==> src/rtl/cell_stim_gen.sv <==
// Stimulus sequencer and response checker for one NIN-input NAND-like cell.
// Drives a programmed vector stream and counts output transitions and mismatches.
module cell_stim_gen #(
  parameter int          NIN       = 3,
  parameter int          CNT_W     = 16,
  parameter logic [15:0] LFSR_SEED = 16'hACE1
) (
  input  logic             clk,
  input  logic             rst,
  input  logic             start,
  input  logic [1:0]       mode,
  input  logic [CNT_W-1:0] nvec,
  output logic [NIN-1:0]   in_vec,
  output logic             valid,
  output logic             busy,
  output logic             done,
  input  logic             qn_in,
  output logic [CNT_W-1:0] rise_cnt,
  output logic [CNT_W-1:0] fall_cnt,
  output logic [CNT_W-1:0] mism_cnt,
  output logic [1:0]       state_dbg
);

  // Handshake: start is a level request taken only on an edge where the FSM
  // sits in IDLE; busy marks a run in progress and done pulses once at its end.

  localparam int          PW   = (NIN > 1) ? $clog2(NIN) : 1;
  localparam logic [15:0] SEED = (LFSR_SEED == 16'h0000) ? 16'h0001 : LFSR_SEED;

  typedef enum logic [1:0] {
    S_IDLE = 2'd0,
    S_RUN  = 2'd1,
    S_FIN  = 2'd2
  } state_t;

  state_t           state;
  logic [1:0]       mode_q;
  logic [CNT_W-1:0] nvec_q;
  logic [CNT_W-1:0] idx;
  logic [15:0]      lfsr;
  logic [PW-1:0]    sw_pos;
  logic             hist;
  logic             qn_prev;

  logic [CNT_W-1:0] idx_nxt;
  logic [CNT_W-1:0] gray_nxt;
  logic [CNT_W:0]   idx_nxt_w;
  logic [15:0]      lfsr_nxt;
  logic [NIN-1:0]   vec_nxt;
  logic             more;
  logic             exp_qn;

  assign state_dbg = state;

  function automatic logic [CNT_W-1:0] sat_inc(input logic [CNT_W-1:0] v);
    return (&v) ? v : v + 1'b1;
  endfunction

  function automatic logic [NIN-1:0] first_vec(input logic [1:0] m);
    case (m)
      2'd2:    return SEED[NIN-1:0];
      2'd3:    return {NIN{1'b1}};
      default: return {NIN{1'b0}};
    endcase
  endfunction

  always_comb begin
    idx_nxt   = idx + 1'b1;
    idx_nxt_w = {1'b0, idx} + {{CNT_W{1'b0}}, 1'b1};
    more      = idx_nxt_w < {1'b0, nvec_q};
    gray_nxt  = idx_nxt ^ (idx_nxt >> 1);
    lfsr_nxt  = {1'b0, lfsr[15:1]} ^ (lfsr[0] ? 16'hB400 : 16'h0000);
    exp_qn    = ~&in_vec;
    vec_nxt   = {NIN{1'b1}};
    case (mode_q)
      2'd0: vec_nxt = idx_nxt[NIN-1:0];
      2'd1: vec_nxt = gray_nxt[NIN-1:0];
      2'd2: vec_nxt = lfsr_nxt[NIN-1:0];
      default: begin
        // Odd indices clear one bit; sw_pos walks the bit position mod NIN.
        if (idx_nxt[0]) vec_nxt[sw_pos] = 1'b0;
      end
    endcase
  end

  always_ff @(posedge clk) begin
    if (rst) begin
      state    <= S_IDLE;
      in_vec   <= '0;
      valid    <= 1'b0;
      busy     <= 1'b0;
      done     <= 1'b0;
      rise_cnt <= '0;
      fall_cnt <= '0;
      mism_cnt <= '0;
      mode_q   <= '0;
      nvec_q   <= '0;
      idx      <= '0;
      lfsr     <= '0;
      sw_pos   <= '0;
      hist     <= 1'b0;
      qn_prev  <= 1'b0;
    end else begin
      done <= 1'b0;
      case (state)
        S_IDLE: begin
          if (start) begin
            rise_cnt <= '0;
            fall_cnt <= '0;
            mism_cnt <= '0;
            mode_q   <= mode;
            nvec_q   <= nvec;
            idx      <= '0;
            lfsr     <= SEED;
            sw_pos   <= '0;
            hist     <= 1'b0;
            qn_prev  <= 1'b0;
            if (nvec != '0) begin
              in_vec <= first_vec(mode);
              valid  <= 1'b1;
              busy   <= 1'b1;
              state  <= S_RUN;
            end else begin
              done  <= 1'b1;
              state <= S_FIN;
            end
          end
        end
        S_RUN: begin
          if (qn_in != exp_qn) mism_cnt <= sat_inc(mism_cnt);
          if (hist) begin
            if (!qn_prev && qn_in) rise_cnt <= sat_inc(rise_cnt);
            if (qn_prev && !qn_in) fall_cnt <= sat_inc(fall_cnt);
          end
          qn_prev <= qn_in;
          hist    <= 1'b1;
          if (more) begin
            in_vec <= vec_nxt;
            idx    <= idx_nxt;
            lfsr   <= lfsr_nxt;
            if (idx_nxt[0])
              sw_pos <= (sw_pos == PW'(NIN - 1)) ? '0 : sw_pos + 1'b1;
          end else begin
            valid <= 1'b0;
            busy  <= 1'b0;
            done  <= 1'b1;
            state <= S_FIN;
          end
        end
        S_FIN:   state <= S_IDLE;
        default: state <= S_IDLE;
      endcase
    end
  end

endmodule

==> config.mk <==
export PLATFORM = asap7
export DESIGN_NAME = cell_stim_gen
export DESIGN_NICKNAME = d
export VERILOG_FILES = /design/src/rtl/cell_stim_gen.sv
export SDC_FILE = /design/constraint.sdc
export NUM_CORES = 1
export LEC_CHECK = 0
export BUFFER_PORTS_ARGS = -buffer_cell BUFx2_ASAP7_75t_R
export CORE_MARGIN = 1.2
export CORE_UTILIZATION = 60
export CORNER = BC
export DETAILED_ROUTE_END_ITERATION = 10
export HOLD_SLACK_MARGIN = 10.0
export PLACE_DENSITY = 0.88
export RECOVER_POWER = 50
export SLEW_MARGIN = 20
export SYNTH_ARGS = -nofsm -noshare
export SYNTH_HDL_FRONTEND = slang
export SYNTH_SLANG_ARGS = --single-unit
==> constraint.sdc <==
# times in ps, capacitances in fF
create_clock -name clk -period 400 [get_ports clk]
set_input_delay 40 -clock clk [delete_from_list [all_inputs] [get_ports clk]]
set_output_delay 40 -clock clk [all_outputs]
set_load 10 [all_outputs]
Word level (Yosys, flattened, before mapping)
Cells that the tools add are included.
- add/subtract/negate cells: 6
- order comparisons: 3
- equality and inequality tests: 19
- mux-type cells: 47
- bitwise logic cells: 3
- reduce and logical (&&, ||, !) cells: 24
- operators with widths (operator ; number):
    $mux 16 ; 13
    $pmux 16 s2 ; 5
    $add 16x1->16 const B ; 4
    $reduce_and 16->1 ; 3
    $ne 2x2->1 const B ; 12
    $add 16x1->17 const B ; 1
    $lt 17x16->1 ; 1
    $reduce_and 4->1 ; 4
    $reduce_bool 16->1 ; 1
    $xor 15x16->16 ; 1
    $mux 2 ; 7
    $mux 3 ; 4
    $pmux 3 s2 ; 2
    $reduce_and 5->1 ; 2
    $pmux 3 s3 ; 1
    $eq 2x2->1 const B ; 4
    $mux 1 ; 8
    $pmux 1 s2 ; 4
    $pmux 2 s2 ; 2
    $reduce_and 2->1 ; 3
    $reduce_and 3->1 ; 2
    $eq 2x1->1 const B ; 2
    $logic_not 2->1 ; 2
    $logic_and 1x1->1 ; 3
    other kinds (9) ; 11
- bits in registers: 109
- input port bits: 22
- output and inout bits: 56

Longest topological paths before layout
Gate-level depths: netlist of the first run.
- depth after elaboration: 9
- gate-level depth with buffers: 14

Worst setup path before layout of the first run
OpenSTA, ideal clock, no wires.
- path kind: register -> register
- start: reg mism_cnt[1]
- end: reg mism_cnt[12]
- library setup time: 15.0 ps
- arrival: 304.4 ps
- data required time: 385.0 ps
- slack: 80.6 ps
- stages on the path, launching flop included: 10
- path buffers: 0
- period minus slack after synthesis: 319.4 ps
- cells stage by stage: DFFHQNx1 -> OR4x1 -> OR5x1 -> OR3x1 -> OR5x1 -> OAI21x1 -> AND2x2 -> OR4x1 -> XNOR2x2 -> AND2x2
- longest elaborated chain between the ends: 4
- elaborated cells between the ends (all ways): 7
- classes of those cells: 1 x add/sub; 1 x eq/ne; 3 x mux; 2 x reduce/logical
- RTL lines (element ; RTL line ; text):
    from (decl) ; 20 ; output logic [CNT_W-1:0] mism_cnt,
    from (signal assigned) ; 130 ; if (qn_in != exp_qn) mism_cnt <= sat_inc(mism_cnt);
    $add 16x1->16 ; 56 ; return (&v) ? v : v + 1'b1;
    $mux 16 ; 56 ;
    $mux 16 ; 130 ;
    $pmux 16 s2 ; 105 ; case (state)
Parallel ways exist; a longest one is shown, timed or not. The select of a mux whose other input is x is not followed.
A chain may end at the register's enable or synchronous reset.

Final worst setup path of the first run
- start: reg idx[1]
- end: reg lfsr[11]
- longest elaborated chain between the ends: 4
- RTL lines (element ; RTL line ; text):
    from (decl) ; 39 ; logic [CNT_W-1:0] idx;
    from (signal assigned) ; 139 ; idx <= idx_nxt;
    $add 16x1->17 ; 69 ; idx_nxt_w = {1'b0, idx} + {{CNT_W{1'b0}}, 1'b1};
    $lt 17x16->1 ; 70 ; more = idx_nxt_w < {1'b0, nvec_q};
    $ne 2x2->1 (no source line) ; n/a ;
    $reduce_and 3->1 (no source line) ; n/a ;
    to (signal assigned) ; 140 ; lfsr <= lfsr_nxt;
    to (decl) ; 40 ; logic [15:0] lfsr;
Every way passes these cells.

==> impl_metrics.csv, run 1 <==
group,metric,value,unit
global_route,grt_pass1_wl,3130,um
clocking,cts.sinks,109,
route,drt-pass1-iter-count,4,
run_status,status,"completed",
floorplan,fp-row-count,46,
critical_path,r2r-end,"lfsr[11]$_SDFFE_PP0P_",
power_and_ir_drop,ir_drop,2.74,mV
power_and_ir_drop,pwr-share-clk,0.297,
worst_hold_path,hold_end,"qn_prev$_SDFFE_PP0P_",
clocking,clk_latency,51,ps
route,ant_nets,0,
critical_path,end_kind,"flip-flop",
sta,layout_setup_ws,20.4,ps
yosys,synth_cells,791,
critical_path,cp_max_fo,27,
cells_and_area,stdcell_count,942,
cells_and_area,fillerInstances,761,
critical_path,rr_startpoint,"idx[1]$_SDFFE_PP0P_",
global_route,grt_usage,0.103,
place,place_area,100,um2
yosys,ys_async_sr_fraction,0,
cells_and_area,final_area,103,um2
sta,max-slew-margin-rel,0.503,
route,first_iter_violations,230,
critical_path,worstRegToRegCells,10,
route,drc_errors,0,
floorplan,dieArea,225,um2
cells_and_area,multiInputGateArea,54.9,um2
sta,slew_viol_final,0,
sta,holdWs,16.8,ps
power_and_ir_drop,power.share.sequential,0.502,
clocking,h-tree-depth,3,
route,vias,7451,
yosys,synth.avg_cell_area,0.120,um2
power_and_ir_drop,share_comb_of_total_power,0.201,
sta,setup_viol,0,
cells_and_area,synthToLayoutAreaGrowth,8.19,%
floorplan,io_pins,78,
clocking,cts_resized,0,
critical_path,critPathLaunch,"idx[1]$_SDFFE_PP0P_",
place,placedCellCount,915,
power_and_ir_drop,p_leak,65.1,nW
route,routed_wl,1910,um
clocking,cts_setup_buffers,0,
place,portBuffers,77,
yosys,synth_seq_cells,109,
clocking,clk_pin_slew,24,ps
sta,final-hold-violation-count,0,
sta,max_freq,2630,MHz
critical_path,path_class,"reg -> reg",
worst_hold_path,hold_path_depth,4,
yosys,ys_seq_area_frac,0.334,
place,pre_cts_slack,29.9,ps
sta,grt_setup_unrepaired,"no",
cells_and_area,seqCellArea,31.8,um2
critical_path,critPathLaunchType,"flip-flop",
global_route,grt_pass1_vias,6860,
place,place_congestion,0.591,
route,wl_per_cell,2.02,um
floorplan,core_area,156,um2
sta,fin_crit,380,ps
global_route,overflow,0,
critical_path,worstPathArrival,422,ps
cells_and_area,fin_util,0.663,
power_and_ir_drop,switching_share,0.295,
power_and_ir_drop,p_sw,0.263,mW
cells_and_area,final_common_cell,"DFFHQNx1",
worst_hold_path,hp-start,"qn_in",
clocking,cts_tree,"done",
clocking,cts_max_path_buffers,2,
yosys,syn_nets,813,
yosys,synth_top_flop_cell,"DFFHQNx1",
critical_path,cp.required,442,ps
yosys,synth.distinct_cells,40,
sta,setup_tns,0,ps
yosys,netlist_area,95.3,um2
sta,period_share,0.949,
floorplan,die-height,15.0,um
sta,fin_skew,4.02,ps
cells_and_area,diodes,0,
cells_and_area,final_cell_mix,"109 x DFFHQNx1, 95 x INVx1, 92 x BUFx2",
sta,worst_pin_slew,159,ps
power_and_ir_drop,power_per_cell_area,8650,nW/um2
power_and_ir_drop,internal_power,0.628,mW
place,dp_hpwl,1330,um
clocking,root_buffer,"BUFx4",
worst_hold_path,min_path_type,"in -> reg",
run,max_cap_violations,0,
cells_and_area,nNetsFinal,867,
yosys,yosys_warnings,1,
cells_and_area,drive_gt1_frac,0.311,
clocking,numCtsBuffers,9,
critical_path,r2r_setup_slack,20,ps
power_and_ir_drop,finalPower,0.892,mW
route,vias_per_cell,7.91,
floorplan,die_x,15.0,um
global_route,grt_max_degree,64,
floorplan,initial_core_util,0.612,
-- critical path, stage by stage, from the launching register on --
cell      delay [ps]
DFFHQNx1          60
OR4x1             53
OR3x1             44
OA31x2            28
OR3x1             23
AOI221x1          14
AND4x1            29
AOI211x1          22
BUFx3             34
NAND2x1           29
OA211x2           27
-- sequential cells by signal (all words and copies together), names as in the netlist, 3 cells and up --
register and flops:
rise_cnt 16, fall_cnt 16, mism_cnt 16, in_vec 3, lfsr 16, nvec_q 16, idx 16
-- power by group through the flow --
stage / sequential [mW] / clock (mW) / combinational (mW)
after floorplan: 0.460 / 0 / 0.162
after global placement: 0.464 / 0 / 0.172
after detailed placement: 0.464 / 0 / 0.175
after CTS: 0.447 / 0.266 / 0.177
after global routing: 0.449 / 0.278 / 0.186
final: 0.448 / 0.265 / 0.179
-- kinds of logic after synthesis --
family | Yosys count | share of synthesized area
xor+xnor | 16 | 0.0271
simple gates | 280 | 0.270
compound gates | 232 | 0.273
buf+inv | 150 | 0.0907
flops | 109 | 0.334
fa+ha+maj | 4 | 0.00551
-- cells in the mapped netlist (2+ instances only) --
cell type,n,area (um2)
NOR3x1,3,0.481
XOR2x2,3,0.481
OA31x2,2,0.437
AND2x2,19,1.66
AOI211x1,6,1.05
INVx1,95,4.16
NAND2x1,41,3.59
AO32x1,19,2.22
AO22x1,3,0.394
AND3x1,39,3.41
AND4x1,9,0.919
AOI21x1,34,3.97
AO21x1,66,5.77
NOR2x1,42,3.67
OR5x1,6,0.700
OR3x1,58,5.07
OA22x2,2,0.292
AOI221x1,4,0.816
DFFHQNx1,109,31.8
OR2x2,30,2.62
OA211x2,50,5.83
BUFx6f,5,0.729
BUFx2,44,3.21
BUFx3,5,0.437
OAI21x1,16,1.87
MAJx2,4,0.525
AO221x1,3,0.437
OR4x1,25,2.55
AND5x1,4,0.467
OA21x2,24,2.45
XNOR2x2,12,1.92
-- layer usage --
| metal | routed length [um] | part of all wire | up-vias | track usage |
|---|---|---|---|---|
| M4 | 186 | 0.098 | 65 | 0.0239 |
| M6 | 0 | 0 | 0 | 0 |
| M5 | 66 | 0.035 | 0 | 0.0325 |
| M7 | 0 | 0 | - | 0 |
| M1 | - | - | 2886 | - |
| M3 | 981 | 0.51 | 503 | 0.214 |
| M2 | 672 | 0.35 | 3997 | 0.226 |
-- final cells by class --
type / instances / share of cell area
clock buffer: 14 / 0.0180
inverter: 95 / 0.0403
tap: 92 / 0.0260
sequential: 109 / 0.308
clock inverter: 2 / 0.00424
multi-input combinational: 532 / 0.532
timing repair buffer: 98 / 0.0710
-- worst max path at each step --
stage | end | slack [ps] | depth (start not counted)
floorplan | mism_cnt[12]$_SDFFE_PP0P_ | 81 | 9
global placement | lfsr[5]$_SDFFE_PP0P_ | 39 | 10
detailed placement | lfsr[11]$_SDFFE_PP0P_ | 30 | 10
CTS | lfsr[11]$_SDFFE_PP0P_ | 32 | 10
global route | lfsr[11]$_SDFFE_PP0P_ | 16 | 10
finish | lfsr[11]$_SDFFE_PP0P_ | 20 | 10
-- what timing repair did --
| item | 4_1_cts | 5_1_grt |
|---|---|---|
| endpoints found under the setup margin | 0 | 0 |
| hold buffers | 11 | 0 |
| endpoints found under the hold margin | 11 | 0 |
Note: power is estimated with default switching activity, not from simulation.
==> inputs of run 2 (changes only) <==
clock period = 363 ps   (was 400 ps; I/O delays follow)
==> run 2 against run 1 <==
Against the previous run:
- global-route usage is essentially flat
- register-to-register slack lost 6 ps
- clock power shrank 5%
- worst hold slack lost 2.5 ps
- core utilization grew 0.056 points
- fmax grew 8.9%
- routed wire length grew 0.79%
- die area is the same
- critical endpoint is now in_vec[1]$_SDFFE_PP0P_
==> impl_metrics.csv, run 2 (same netlist as run 1, synthesis figures left out) <==
group,metric,value,unit
power_and_ir_drop,ir_drop,2.97,mV
route,vias_per_cell,7.89,
floorplan,io_pins,78,
power_and_ir_drop,power_per_cell_area,9150,nW/um2
cells_and_area,nNetsFinal,874,
clocking,numCtsBuffers,9,
clocking,clk_pin_slew,22,ps
clocking,h-tree-depth,3,
floorplan,die-height,15.0,um
cells_and_area,drive_gt1_frac,0.316,
critical_path,cp_max_fo,12,
sta,grt_setup_unrepaired,"no",
floorplan,fp-row-count,46,
cells_and_area,stdcell_count,949,
floorplan,dieArea,225,um2
global_route,grt_pass1_wl,3160,um
route,vias,7485,
global_route,grt_pass1_vias,6889,
floorplan,die_x,15.0,um
worst_hold_path,hold_path_depth,4,
critical_path,critPathLaunchType,"flip-flop",
clocking,cts_tree,"done",
cells_and_area,diodes,0,
clocking,cts_max_path_buffers,2,
clocking,clk_latency,50,ps
critical_path,rr_startpoint,"idx[0]$_SDFFE_PP0P_",
clocking,cts_resized,0,
sta,setup_tns,0,ps
route,first_iter_violations,230,
place,place_area,101,um2
cells_and_area,fin_util,0.663,
floorplan,initial_core_util,0.612,
sta,setup_viol,0,
route,drt-pass1-iter-count,4,
critical_path,end_kind,"flip-flop",
global_route,grt_usage,0.103,
place,place_congestion,0.587,
cells_and_area,final_common_cell,"DFFHQNx1",
critical_path,worstPathArrival,387,ps
sta,slew_viol_final,0,
cells_and_area,final_area,103,um2
critical_path,path_class,"reg -> reg",
sta,worst_pin_slew,171,ps
place,placedCellCount,922,
route,drc_errors,0,
critical_path,cp.required,401,ps
sta,max-slew-margin-rel,0.466,
clocking,cts_hold_buffers,11,
critical_path,r2r_setup_slack,14,ps
floorplan,core_area,156,um2
run,max_cap_violations,0,
route,wl_per_cell,2.03,um
critical_path,worstRegToRegCells,10,
place,dp_hpwl,1370,um
sta,fin_crit,349,ps
sta,final-hold-violation-count,0,
worst_hold_path,hp-start,"qn_in",
run_status,status,"completed",
place,portBuffers,77,
critical_path,r2r-end,"in_vec[1]$_SDFFE_PP0P_",
power_and_ir_drop,p_leak,65.7,nW
clocking,cts.sinks,109,
route,routed_wl,1920,um
cells_and_area,fillerInstances,795,
worst_hold_path,hold_end,"qn_prev$_SDFFE_PP0P_",
sta,fin_skew,3.72,ps
worst_hold_path,min_path_type,"in -> reg",
global_route,overflow,0,
clocking,cts_setup_buffers,0,
cells_and_area,final_cell_mix,"109 x DFFHQNx1, 95 x INVx1, 92 x BUFx2",
sta,period_share,0.960,
route,ant_nets,0,
clocking,root_buffer,"BUFx4",
cells_and_area,synthToLayoutAreaGrowth,8.28,%
sta,max_freq,2870,MHz
global_route,grt_max_degree,61,
==> run 2: changes by cell type in the layout (fill, tap and decap cells not counted) <==
cell	previous run	this run
BUFx24	1	0
BUFx6f	1	2
BUFx3	7	13
INVx6	1	0
INVx3	0	1
INVx5	0	1
BUFx4f	1	2
CKINVDCx5p33	1	0
==> run 2: stage by stage <==
step	hold slack [ps]	power [mW]	setup slack, ps
finish	14.3	0.944	14.4
global route	13.3	0.966	9.59
floorplan	36.8	0.686	43.5
global placement	37.9	0.703	30.0
CTS	13.0	0.945	20.6
detailed placement	38.7	0.706	24.4
==> run 2: layout make-up <==
| cell class | count | area [um2] | share of cell area |
|---|---|---|---|
| multi-input cells | 532 | 54.9 | 0.532 |
| well taps | 92 | 2.68 | 0.0260 |
| clock inverters | 2 | 0.175 | 0.00170 |
| repair buffers | 105 | 7.99 | 0.0774 |
| inverters | 95 | 4.16 | 0.0403 |
| flip-flops and latches | 109 | 31.8 | 0.308 |
| clock buffers | 14 | 1.53 | 0.0148 |
==> run 2: report_power, final <==
part,internal [mW],leakage [nW],switching (mW),total [mW]
sequential,0.474,17.8,0.0193,0.493
combinational,0.0864,46.5,0.114,0.200
clock,0.102,1.30,0.149,0.251
total,0.662,65.7,0.282,0.944
==> run 2: metal layers <==
layer,vias to the layer above,GRT usage,wire (um),share of wire
M2,4039,0.228,713,0.37
M6,0,0,0,0
M7,-,0,0,0
M5,0,0.0280,58,0.030
M4,65,0.0196,162,0.084
M3,481,0.220,988,0.51
M1,2900,-,-,-
==> run 2: how the worst max path moves through the flow <==
stage | slack, ps | cells past startpoint | startpoint | endpoint
after floorplan | 44 | 9 | mism_cnt[1]$_SDFFE_PP0P_ | mism_cnt[12]$_SDFFE_PP0P_
after global placement | 30 | 9 | idx[0]$_SDFFE_PP0P_ | idx[12]$_SDFFE_PP0P_
after detailed placement | 24 | 10 | idx[0]$_SDFFE_PP0P_ | in_vec[2]$_SDFFE_PP0P_
after CTS | 21 | 10 | idx[0]$_SDFFE_PP0P_ | in_vec[1]$_SDFFE_PP0P_
after global routing | 10 | 10 | idx[0]$_SDFFE_PP0P_ | in_vec[1]$_SDFFE_PP0P_
final | 14 | 10 | idx[0]$_SDFFE_PP0P_ | in_vec[1]$_SDFFE_PP0P_
==> run 2: worst max-delay path: stages, from the launching register on <==
cell and delay, ps:
DFFHQNx1 50, OR4x1 49, OR3x1 44, NOR2x1 23, XNOR2x2 30, MAJx2 21
OA211x2 24, AO211x2 29, BUFx3 26, OA211x2 25, AOI211x1 11
==> inputs of run 3 (changes only) <==
ABC_AREA = 1   (was unset)
PLACE_DENSITY = 0.87   (was 0.88)
==> run 3 against run 2 <==
Against the previous run:
- register-to-register slack about the same
- fmax decreased by 0.16%
- sequential power increased by 4.3%
- worst setup slack got worse by 0.54 ps
- count of clock-buffer cells in the layout decreased by 1
- die area increased by 10%
- final cell count increased by 15%
- synthesized area increased by 12%
- critical path depth increased by 5
- power increased by 22%
- sequential share of layout area decreased by 4.1 points
- critical endpoint is now lfsr[2]$_SDFFE_PP0P_
==> impl_metrics.csv, run 3 <==
group,metric,value,unit
sta,setup_viol,0,
yosys,ys_seq_area_frac,0.297,
place,portBuffers,77,
yosys,yosys-top-cells-area,"DFFHQNx1 30%, AOI21x1 10%, OAI21x1 8.1%, NOR2x1 7.8%, NAND2x1 7.7%",
global_route,grt_pass1_wl,3200,um
cells_and_area,final_cell_mix,"131 x INVx1, 109 x DFFHQNx1, 109 x BUFx2",
yosys,synth_compound_area_frac,0.259,
run_status,status,"completed",
clocking,cts_max_path_buffers,2,
clocking,clk_latency,52,ps
power_and_ir_drop,finalPower,1.15,mW
sta,grt_setup_unrepaired,"no",
worst_hold_path,min_path_type,"in -> reg",
run,max_cap_violations,0,
power_and_ir_drop,ir_drop,3.45,mV
route,ant_nets,0,
sta,setup_tns,0,ps
yosys,synth.distinct_cells,31,
clocking,numCtsBuffers,9,
sta,period_share,0.962,
sta,fin_crit,349,ps
yosys,synth.avg_cell_area,0.120,um2
yosys,ys_async_sr_fraction,0,
route,drt-pass1-iter-count,4,
clocking,h-tree-depth,3,
route,drc_errors,0,
yosys,synth_area_leader_cell,"DFFHQNx1",
yosys,synth_top_flop_cell,"DFFHQNx1",
sta,slew_viol_final,0,
floorplan,initial_core_util,0.622,
sta,fin_skew,5.17,ps
cells_and_area,nNetsFinal,1012,
cells_and_area,multiInputGateArea,66.3,um2
critical_path,cp.required,401,ps
route,vias_per_cell,6.93,
yosys,synth_comb_area_leader,"simple AND/OR/NAND/NOR gates",
cells_and_area,final_area,119,um2
cells_and_area,synthToLayoutAreaGrowth,11.0,%
route,routed_wl,1930,um
sta,max-slew-margin-rel,0.628,
clocking,cts_tree,"done",
cells_and_area,diodes,0,
place,place_congestion,0.578,
global_route,grt_usage,0.0976,
sta,layout_setup_ws,13.9,ps
route,top_layer_used,"M5",
route,m3_length,972,um
global_route,grt_pass1_vias,6941,
yosys,yosysMostFrequentCell,"INVx1",
route,wl_m4,191,um
yosys,synth_top_area_frac,0.297,
power_and_ir_drop,power_per_cell_area,9710,nW/um2
yosys,yosys.area_share.simple,0.343,
yosys,synthAdderAreaFrac,0,
yosys,synth_seq_cells,109,
yosys,syn_nets,914,
cells_and_area,seqCellArea,31.8,um2
critical_path,critPathLaunchType,"flip-flop",
place,dp_hpwl,1450,um
clocking,cts.sinks,109,
global_route,overflow,0,
sta,max_freq,2860,MHz
global_route,grt_max_degree,35,
clocking,clk_pin_slew,26,ps
power_and_ir_drop,p_leak,72.2,nW
clocking,cts_setup_buffers,0,
critical_path,cp_max_fo,12,
route,wl_m2,725,um
critical_path,path_class,"reg -> reg",
place,place_area,114,um2
route,vias,7564,
yosys,synth_cells,892,
critical_path,end_kind,"flip-flop",
route,first_iter_violations,141,
floorplan,die-height,15.8,um
place,pre_cts_slack,23.0,ps
cells_and_area,final_common_cell,"INVx1",
route,wl_per_cell,1.77,um
cells_and_area,stdcell_count,1091,
sta,worst_pin_slew,119,ps
cells_and_area,drive_gt1_frac,0.265,
yosys,synth_xor_area_frac,0.0165,
yosys,netlist_area,107,um2
floorplan,dieArea,248,um2
floorplan,fp-row-count,48,
sta,final-hold-violation-count,0,
floorplan,io_pins,78,
yosys,yosys_warnings,1,
clocking,root_buffer,"BUFx4",
place,placedCellCount,1046,
critical_path,worstPathArrival,387,ps
cells_and_area,fillerInstances,888,
floorplan,die_x,15.8,um
yosys,synthTopCellsByCount,"132 x INVx1, 109 x DFFHQNx1, 96 x AOI21x1, 96 x NOR2x1, 94 x NAND2x1",
floorplan,core_area,172,um2
run 3: cell types whose count changed in the layout (fill, tap and decap cells not counted), moves of 36 or more:
cell	delta
NAND2x1	+53
INVx1	+36
OAI21x1	+58
NOR2x1	+54
OA211x2	-45
OR3x1	-58
AOI21x1	+62
NAND3x1	+40
run 3: per-stage QoR:
step / hold slack, ps / util
global placement: 36.3 / 0.664
floorplan: 34.9 / -
finish: 14.8 / 0.691
global route: 12.4 / 0.691
detailed placement: 36.3 / 0.664
CTS: 14.0 / 0.691
run 3: cells by family after synthesis:
kind of cell / Yosys count
AND/OR/NAND/NOR: 349
XOR/XNOR: 11
buffers and inverters: 173
AO/OA/AOI/OAI: 250
flip-flops: 109
run 3: worst paths after layout:
kind	start	end	slack [ps]	cells past startpoint
worst min-delay path	nvec[10]	nvec_q[10]$_SDFFE_PP0P_	15	3
worst max register to register	idx[1]$_SDFFE_PP0P_	lfsr[2]$_SDFFE_PP0P_	14	15
worst min register to register	lfsr[15]$_SDFFE_PP0P_	lfsr[15]$_SDFFE_PP0P_	38	1
worst max-delay path	idx[1]$_SDFFE_PP0P_	lfsr[2]$_SDFFE_PP0P_	14	15
run 3: power by group:
group | switching, mW | leakage (nW) | total [mW] | internal (mW)
sequential | 0.0251 | 17.8 | 0.514 | 0.489
combinational | 0.211 | 52.4 | 0.321 | 0.110
clock | 0.166 | 2.05 | 0.320 | 0.154
run 3: layout make-up:
class,instances,area share
clock buffers,13,0.0170
multi-input cells,610,0.557
clock inverters,3,0.00454
well taps,96,0.0235
flip-flops and latches,109,0.267
inverters,134,0.0497
repair buffers,126,0.0808
run 3: worst max-delay path, stage by stage, from the launching register on:
cell and delay, ps:
DFFHQNx1 55, NOR2x2 22, NAND2x2 20, NOR2x2 19, NAND2x2 24, OAI21x1 19
NAND3x1 23, NAND2x1 10, NOR2x1 9, AOI21x1 8, OAI21x1 26, OAI21x1 17
NAND2x2 22, BUFx3 32, NAND2x1 11, AOI21x1 10
run 3: per-layer routing:
| layer | global-route usage | vias to the layer above |
|---|---|---|
| M1 | - | 3067 |
| M2 | 0.222 | 4066 |
| M3 | 0.206 | 384 |
| M4 | 0.0224 | 47 |
| M5 | 0.0200 | 0 |
| M6 | 0 | 0 |
| M7 | 0 | - |
run 3: timing repair:
action / 4_1_cts / 5_1_grt
hold buffers: 29 / 0
gates resized for setup: 0 / 0
hold endpoints to repair: 19 / 0
